[config.mk]
export PLATFORM = ihp-sg13g2
export DESIGN_NAME = if_fetch_unit
export DESIGN_NICKNAME = d
export VERILOG_FILES = /design/src/rtl/if_fetch_unit.sv
export SDC_FILE = /design/constraint.sdc
export NUM_CORES = 1
export LEC_CHECK = 0
export BUFFER_PORTS_ARGS = -buffer_cell sg13g2_buf_4
export CELL_PAD_IN_SITES_DETAIL_PLACEMENT = 0
export CELL_PAD_IN_SITES_GLOBAL_PLACEMENT = 1
export CORE_ASPECT_RATIO = 1.1
export CORE_MARGIN = 25
export CORE_UTILIZATION = 50
export CTS_CLUSTER_SIZE = 4
export DETAILED_ROUTE_END_ITERATION = 12
export PLACE_DENSITY_LB_ADDON = 0.12
export SYNTH_ARGS = -nofsm -noshare
export SYNTH_HDL_FRONTEND = slang
export SYNTH_SLANG_ARGS = --single-unit
[constraint.sdc]
create_clock -name clk -period 3.9 [get_ports clk]
set_clock_uncertainty 0.2 [all_clocks]
set_input_delay 0.585 -clock clk [delete_from_list [all_inputs] [get_ports clk]]
set_output_delay 0.585 -clock clk [all_outputs]
set_load 0.005 [all_outputs]
[src/rtl/if_fetch_unit.sv]
// Instruction-fetch stage: samples the PC, fetches one word over a req/ack handshake and
// queues {pc, instr} pairs for decode. A flush drops queued work and any fetch in flight.
module if_fetch_unit #(
    parameter int ADDR_W  = 32,
    parameter int INSTR_W = 32,
    parameter int DEPTH   = 2
) (
    input  logic                     clk,
    input  logic                     clr,
    input  logic [ADDR_W-1:0]        pc_in,
    output logic                     pc_le,
    output logic                     fetch_req,
    output logic [ADDR_W-1:0]        imem_addr,
    input  logic                     imem_ack,
    input  logic [INSTR_W-1:0]       imem_data,
    input  logic                     flush,
    output logic                     id_valid,
    input  logic                     id_ready,
    output logic [INSTR_W-1:0]       id_instr,
    output logic [ADDR_W-1:0]        id_pc,
    output logic [$clog2(DEPTH):0]   buf_count
);

    localparam int PTR_W = $clog2(DEPTH);
    localparam int CNT_W = PTR_W + 1;
    localparam logic [CNT_W-1:0] DEPTH_C = CNT_W'(DEPTH);

    typedef enum logic [1:0] {
        S_IDLE    = 2'd0,
        S_WAIT    = 2'd1,
        S_DISCARD = 2'd2
    } state_t;

    state_t              state_reg;
    state_t              state_next;
    logic [CNT_W-1:0]    count_reg;
    logic [PTR_W-1:0]    rd_ptr_reg;
    logic [PTR_W-1:0]    wr_ptr_reg;
    logic [ADDR_W-1:0]   req_pc_reg;

    logic                can_launch;
    logic                push;
    logic                pop;

    logic [ADDR_W-1:0]   entry_pc    [DEPTH];
    logic [INSTR_W-1:0]  entry_instr [DEPTH];

    assign can_launch = (count_reg < DEPTH_C);
    assign pop        = (count_reg != '0) && id_ready;

    always_ff @(posedge clk) begin
        if (!clr) begin
            state_reg <= S_IDLE;
        end else begin
            state_reg <= state_next;
        end
    end

    // A flush while waiting cannot cancel the memory access, so the late ack is swallowed in DISCARD.
    always_comb begin
        state_next = state_reg;
        case (state_reg)
            S_IDLE: begin
                if (can_launch && !flush) state_next = S_WAIT;
            end
            S_WAIT: begin
                if (imem_ack)   state_next = S_IDLE;
                else if (flush) state_next = S_DISCARD;
            end
            S_DISCARD: begin
                if (imem_ack) state_next = S_IDLE;
            end
            default: state_next = S_IDLE;
        endcase
    end

    always_comb begin
        pc_le     = 1'b0;
        fetch_req = 1'b0;
        push      = 1'b0;
        case (state_reg)
            S_IDLE:    pc_le = clr && can_launch && !flush;
            S_WAIT: begin
                fetch_req = 1'b1;
                push      = clr && imem_ack && !flush;
            end
            S_DISCARD: fetch_req = 1'b1;
            default: begin
                pc_le     = 1'b0;
                fetch_req = 1'b0;
            end
        endcase
    end

    always_ff @(posedge clk) begin
        if (!clr) begin
            req_pc_reg <= '0;
        end else if (pc_le) begin
            req_pc_reg <= pc_in;
        end
    end

    always_ff @(posedge clk) begin
        if (!clr || flush) begin
            count_reg  <= '0;
            rd_ptr_reg <= '0;
            wr_ptr_reg <= '0;
        end else begin
            if (push) wr_ptr_reg <= wr_ptr_reg + 1'b1;
            if (pop)  rd_ptr_reg <= rd_ptr_reg + 1'b1;
            case ({push, pop})
                2'b10:   count_reg <= count_reg + 1'b1;
                2'b01:   count_reg <= count_reg - 1'b1;
                default: count_reg <= count_reg;
            endcase
        end
    end

    generate
        for (genvar gi = 0; gi < DEPTH; gi++) begin : gen_entry
            logic [ADDR_W-1:0]  pc_reg;
            logic [INSTR_W-1:0] instr_reg;

            always_ff @(posedge clk) begin
                if (push && (wr_ptr_reg == PTR_W'(gi))) begin
                    pc_reg    <= req_pc_reg;
                    instr_reg <= imem_data;
                end
            end

            assign entry_pc[gi]    = pc_reg;
            assign entry_instr[gi] = instr_reg;
        end
    endgenerate

    assign imem_addr = req_pc_reg;
    assign id_valid  = (count_reg != '0);
    assign id_pc     = entry_pc[rd_ptr_reg];
    assign id_instr  = entry_instr[rd_ptr_reg];
    assign buf_count = count_reg;

endmodule

==> flow_metrics.env, run 1 <==
export IMPL_outcome="finished with violations"
export IMPL_violations="max-fanout violations"
export IMPL_layout_cells_most_common_list="mux2_1 (224), buf_4 (169), dfrbpq_1 (166), tiehi (166), buf_1 (37)"
export IMPL_util_after_layout=0.686
export IMPL_num_nets_final=947
export IMPL_grt_remaining_overflow=0
export IMPL_warning_count_from_the_yosys_run=1
export IMPL_synth_area_um2=13700
export IMPL_coreArea_um2=26700
export IMPL_route_detailed_wl_per_inst_um=28.7
export IMPL_die_height_um=224
export IMPL_fanout_violations=1
export IMPL_netlist_cell_type_count=25
export IMPL_tritoncts_clock_tree="built"
export IMPL_hold_viol=0
export IMPL_grt_util_all_layers=0.0730
export IMPL_timing_max_cap_violations=0
export IMPL_metal4_wirelength_um=83
export IMPL_grt_first_pass_wirelength_um=37900
export IMPL_cp_max_fo=8
export IMPL_muxShareOfSynthArea=0.297
export IMPL_synth_seq_cells=166
export IMPL_setup_reg_to_reg_worst_slack_ns=1.92
export IMPL_hold_depth=1
export IMPL_worstMarginPinSlew_ns=0.494
export IMPL_arrival_ns=1.67
export IMPL_cts_hold_buffers_added=0
export IMPL_dr_pass1_iters=4
export IMPL_slew_violations=0
export IMPL_die_area_um2=46500
export IMPL_critPathCaptureType="primary output"
export IMPL_timing_rr_end="gen_entry[1].instr_reg[24]"
export IMPL_initial_core_util=0.513
export IMPL_tritoncts_num_buffers=49
export IMPL_synth_top_cells_by_area="dfrbpq_1 (59%), mux2_1 (30%), buf_16 (4.0%)"
export IMPL_multi_input_comb_area_um2=4710
export IMPL_seqCellArea_um2=8130
export IMPL_setup_total_negative_slack_ns=0
export IMPL_largest_net_degree_at_the_start_of_global_routing=17
export IMPL_cts_buffer_depth=3
export IMPL_drcViolationCount=0
export IMPL_detailedRoute_firstIterationViolations=133
export IMPL_most_common_library_cell_in_the_layout_ignoring_fill_and_taps="mux2_1"
export IMPL_seq_total_area_yosys=0.593
export IMPL_nWellTaps=0
export IMPL_max_clock_freq_mhz=407
export IMPL_synth_comb_area_leader="multiplexers"
export IMPL_synth_top_area_cell="dfrbpq_1"
export IMPL_hold_end="gen_entry[1].pc_reg[19]"
export IMPL_crit_start="rd_ptr_reg"
export IMPL_startpoint_type="flop"
export IMPL_grt_antenna_before_repair=0
export IMPL_rsz0062_at_grt="no"
export IMPL_gp_routability_congestion=0.555
export IMPL_worstSkewPairLatency_ns=0.37
export IMPL_totalWireLength_um=25300
export IMPL_drive_above_1_share=0.251
export IMPL_flow_area_growth_from_synthesis_pct=33.6
export IMPL_cts_resized=0
export IMPL_yosys_area_share_xor_xnor=0.00318
export IMPL_setup_viol=0
export IMPL_reg2reg_depth=5
export IMPL_clkSlewWorstSetupHoldPaths_ns=0.03
export IMPL_power_density_nw_per_um2=263
export IMPL_detailroute_wirelength_metal3_um=11300
export IMPL_path_class="flop to primary output"
export IMPL_synth_compound_gate_area_share=0.00265
export IMPL_p_leak_nw=679
export IMPL_post_cts_setup_buffers=0
export IMPL_cts_max_level=5
export IMPL_vdd_drop_max_mv=3.16
export IMPL_vias_in_the_first_global_route=5038
export IMPL_postSynthAreaPerCell_um2=28.0
export IMPL_fillCellCount=1168
export IMPL_final_period_minus_worst_setup_slack_ns=2.46
export IMPL_cts_sinks=166
export IMPL_period_share=0.631
export IMPL_synth_top_area_frac=0.593
export IMPL_io_buffer_count=169
export IMPL_number_of_core_rows=45
export IMPL_r2r_start="state_reg[0]"
export IMPL_die_w_um=208
export IMPL_antenna_violating_nets_post_route=0
export IMPL_hold_path_class="flop to flop"
export IMPL_via_per_inst=4.99
export IMPL_boundaryPins=170
export IMPL_syn_instance_count=490
export IMPL_via_count_of_the_routed_design=4405
export IMPL_synth_simple_gate_area_frac=0.0410
export IMPL_cts_root_buffer_cell="buf_8"
export IMPL_slew_headroom=0.803
export IMPL_num_antenna_cells=0
export IMPL_worst_hold_startpoint="gen_entry[1].pc_reg[19]"
export IMPL_hpwl_um=20200
export IMPL_drt_metal2_wl_um=14000
export IMPL_critPathRequiredTime_ns=3.12
==> report_power, final <==
part,internal [W],switching (W)
logic,0.000315,0.000149
clock network,0.00122,0.000548
registers,0.00252,0.0000614
==> Yosys cell counts <==
| master | count |
|---|---|
| nor4_1 | 2 |
| and3_1 | 1 |
| buf_4 | 2 |
| and2_1 | 35 |
| xor2_1 | 2 |
| tiehi | 1 |
| nand3b_1 | 3 |
| buf_8 | 8 |
| buf_2 | 3 |
| nand2b_1 | 5 |
| dfrbpq_1 | 166 |
| buf_1 | 9 |
| a21oi_1 | 3 |
| and4_1 | 1 |
| or2_1 | 1 |
| buf_16 | 12 |
| nor2_1 | 3 |
| nor3_2 | 2 |
| mux2_1 | 224 |
| nor3_1 | 1 |
| inv_1 | 1 |
| xnor2_1 | 1 |
| nor2b_1 | 2 |
| o21ai_1 | 1 |
| nor4_2 | 1 |
==> worst max-delay path by stage <==
stage	depth (start not counted)	endpoint
floorplan	4	pc_le
global placement	6	gen_entry[0].pc_reg[7]
detailed placement	6	gen_entry[1].instr_reg[30]
CTS	5	id_pc[18]
global route	5	id_pc[18]
finish	5	id_pc[20]
==> layout make-up <==
class / instances / share of cell area
tie: 166 / 0.0658
sequential: 166 / 0.444
inverter: 1 / 0.000297
multi-input combinational: 288 / 0.257
clock buffer: 49 / 0.0822
clock inverter: 6 / 0.00178
timing repair buffer: 206 / 0.149
==> layer usage <==
metal	track usage	up-vias	share of wire
Metal4	0	0	0.0033
Metal1	-	2485	-
Metal2	0.181	1910	0.55
Metal3	0.117	10	0.45
Metal5	0	-	0
==> cells by family (layout without fill, tap and decap cells) <==
group / Yosys count / count (layout)
XOR/XNOR: 3 / 3
other: 1 / 166
multiplexers: 224 / 224
AND/OR/NAND/NOR: 57 / 57
AO/OA/AOI/OAI: 4 / 4
buffers and inverters: 35 / 262
flip-flops: 166 / 166
==> worst max-delay path, cell delays in order, from the launching register on <==
cell and delay, ns:
dfrbpq_1 0.29, buf_1 0.22, buf_1 0.26, buf_1 0.23
mux2_1 0.22, buf_4 0.08
==> stage by stage <==
stage                     area [um2]  total power, W  setup slack [ns]  cells  hold WS [ns]
after detailed placement       16800         0.00307              1.49    827         0.109
after global routing           18300         0.00497              1.29    882         0.123
after floorplan                14900         0.00280              2.11    655        0.0986
after CTS                      18300         0.00485              1.38    882         0.117
final                          18300         0.00481              1.44    882         0.114
after global placement         16800         0.00306              1.65    827         0.108
Note: power is estimated with default switching activity, not from simulation.
==> run 2: changes to the inputs <==
--- a/config.mk
+++ b/config.mk
@@ -10,7 +10,7 @@
 export CELL_PAD_IN_SITES_GLOBAL_PLACEMENT = 1
 export CORE_ASPECT_RATIO = 1.1
 export CORE_MARGIN = 25
-export CORE_UTILIZATION = 50
+export CORE_UTILIZATION = 47
 export CTS_CLUSTER_SIZE = 4
 export DETAILED_ROUTE_END_ITERATION = 12
 export PLACE_DENSITY_LB_ADDON = 0.12
==> constraint.sdc (replaced) <==
create_clock -name clk -period 2.5 [get_ports clk]
set_clock_uncertainty 0.2 [all_clocks]
set_input_delay 0.375 -clock clk [delete_from_list [all_inputs] [get_ports clk]]
set_output_delay 0.375 -clock clk [all_outputs]
set_load 0.005 [all_outputs]
==> flow_metrics.env, run 2 (same netlist as run 1, synthesis figures left out) <==
export IMPL_cts_buffer_depth=3
export IMPL_fanout_violations=1
export IMPL_detailedRoute_firstIterationViolations=128
export IMPL_arrival_ns=1.41
export IMPL_drcViolationCount=0
export IMPL_path_class="flop to primary output"
export IMPL_cp_max_fo=8
export IMPL_boundaryPins=170
export IMPL_grt_antenna_before_repair=0
export IMPL_grt_first_pass_wirelength_um=38900
export IMPL_worstSkewPairLatency_ns=0.37
export IMPL_critPathCaptureType="primary output"
export IMPL_power_density_nw_per_um2=399
export IMPL_outcome="finished with violations"
export IMPL_final_period_minus_worst_setup_slack_ns=1.98
export IMPL_seqCellArea_um2=8130
export IMPL_global_routing_metal3_resource_utilization=0.114
export IMPL_startpoint_type="flop"
export IMPL_die_area_um2=48800
export IMPL_slew_headroom=0.888
export IMPL_multi_input_comb_area_um2=4710
export IMPL_io_buffer_count=169
export IMPL_vias_in_the_first_global_route=5348
export IMPL_groute_layer_metal2_usage=0.176
export IMPL_num_nets_final=985
export IMPL_number_of_core_rows=46
export IMPL_global_route_usage_metal4=0.00145
export IMPL_tritoncts_clock_tree="built"
export IMPL_crit_chain="buf_1, buf_1, mux2_1, buf_4"
export IMPL_totalWireLength_um=25600
export IMPL_hold_path_class="input pin to flop"
export IMPL_nWellTaps=0
export IMPL_grt_remaining_overflow=0
export IMPL_coreArea_um2=28200
export IMPL_vdd_drop_max_mv=6.30
export IMPL_cp_common_cell="buf_1"
export IMPL_worstMarginPinSlew_ns=0.281
export IMPL_worst_hold_slack_ns=0.0672
export IMPL_tritoncts_num_buffers=49
export IMPL_hpwl_um=20300
export IMPL_p_leak_nw=746
export IMPL_gp_routability_congestion=0.563
export IMPL_setup_viol=0
export IMPL_layout_cells_most_common_list="mux2_1 (224), buf_4 (169), dfrbpq_1 (166), tiehi (166)"
export IMPL_timing_max_cap_violations=0
export IMPL_grt_busiest_layer="Metal2"
export IMPL_crit_path_max_incr_delay_ns=0.28
export IMPL_hold_viol=0
export IMPL_max_clock_freq_mhz=504
export IMPL_route_detailed_wl_per_inst_um=27.8
export IMPL_most_common_library_cell_in_the_layout_ignoring_fill_and_taps="mux2_1"
export IMPL_setup_total_negative_slack_ns=0
export IMPL_die_w_um=213
export IMPL_critPathRequiredTime_ns=1.92
export IMPL_grt_util_all_layers=0.0712
export IMPL_fillCellCount=1255
export IMPL_period_share=0.793
export IMPL_die_height_um=229
export IMPL_violations="max-fanout violations"
export IMPL_flow_area_growth_from_synthesis_pct=38.0
export IMPL_initial_core_util=0.486
export IMPL_slew_violations=0
export IMPL_antenna_violating_nets_post_route=0
export IMPL_cts_sinks=166
export IMPL_num_antenna_cells=0
export IMPL_dr_pass1_iters=4
export IMPL_clkSlewWorstSetupHoldPaths_ns=0.03
export IMPL_cts_max_level=5
export IMPL_drive_above_1_share=0.246
export IMPL_via_count_of_the_routed_design=4612
export IMPL_cts_root_buffer_cell="buf_8"
export IMPL_cts_resized=0
export IMPL_via_per_inst=5.01
export IMPL_setup_reg_to_reg_worst_slack_ns=0.70
export IMPL_critical_path_slowest_cell="buf_1"
export IMPL_rsz0062_at_grt="no"
export IMPL_largest_net_degree_at_the_start_of_global_routing=17
-- run 2: cell count changes in the layout (fill, tap and decap cells not counted) --
cell           change
buf_1              -2
dlygate4sd3_1     +35
buf_2              +5
-- run 2: timing repair --
item	in CTS	in global routing
hold buffers	35	0
endpoints found under the hold margin	66	0
endpoints found under the setup margin	0	0
setup buffers	0	0
-- run 2: critical path, delay by kind of cell (launching register included) --
kind / cells / cell delay [ns]
muxes: 1 / 0.24
buffers and inverters: 3 / 0.58
DFF: 1 / 0.22
-- run 2: through the flow --
stage	cell area, um2	power [W]	util	cells	worst slack [ns]
after global routing	18900	0.00779	0.670	920	0.385
after detailed placement	16800	0.00479	0.596	830	0.531
final	18900	0.00754	0.670	920	0.517
after CTS	18900	0.00759	0.670	920	0.463
after global placement	16800	0.00477	0.596	830	0.565
after floorplan	14900	0.00437	-	655	1.11
-- run 2: path summary, 6_finish.rpt --
check,start,endpoint,depth (start not counted)
setup reg to reg,state_reg[0],gen_entry[0].instr_reg[21],5
hold / removal,pc_in[31],imem_addr[31],3
setup / recovery,rd_ptr_reg,id_pc[13],4
hold reg to reg,gen_entry[0].instr_reg[28],gen_entry[0].instr_reg[28],1
-- run 2: layout make-up --
cell class / count / area share
clock buffers: 49 / 0.0795
clock inverters: 6 / 0.00173
inverters: 1 / 0.000288
multi-input cells: 288 / 0.249
flip-flops and latches: 166 / 0.430
tie cells: 166 / 0.0637
repair buffers: 244 / 0.176
-- run 2: per-layer routing --
layer,vias up,wire length (um)
Metal3,39,11300
Metal4,2,319
Metal1,2557,-
Metal2,2014,14000
Metal5,-,2
-- run 2: power by group --
group          internal [W]  switching, W
clock               0.00190      0.000853
sequential          0.00393     0.0000956
combinational      0.000521      0.000239
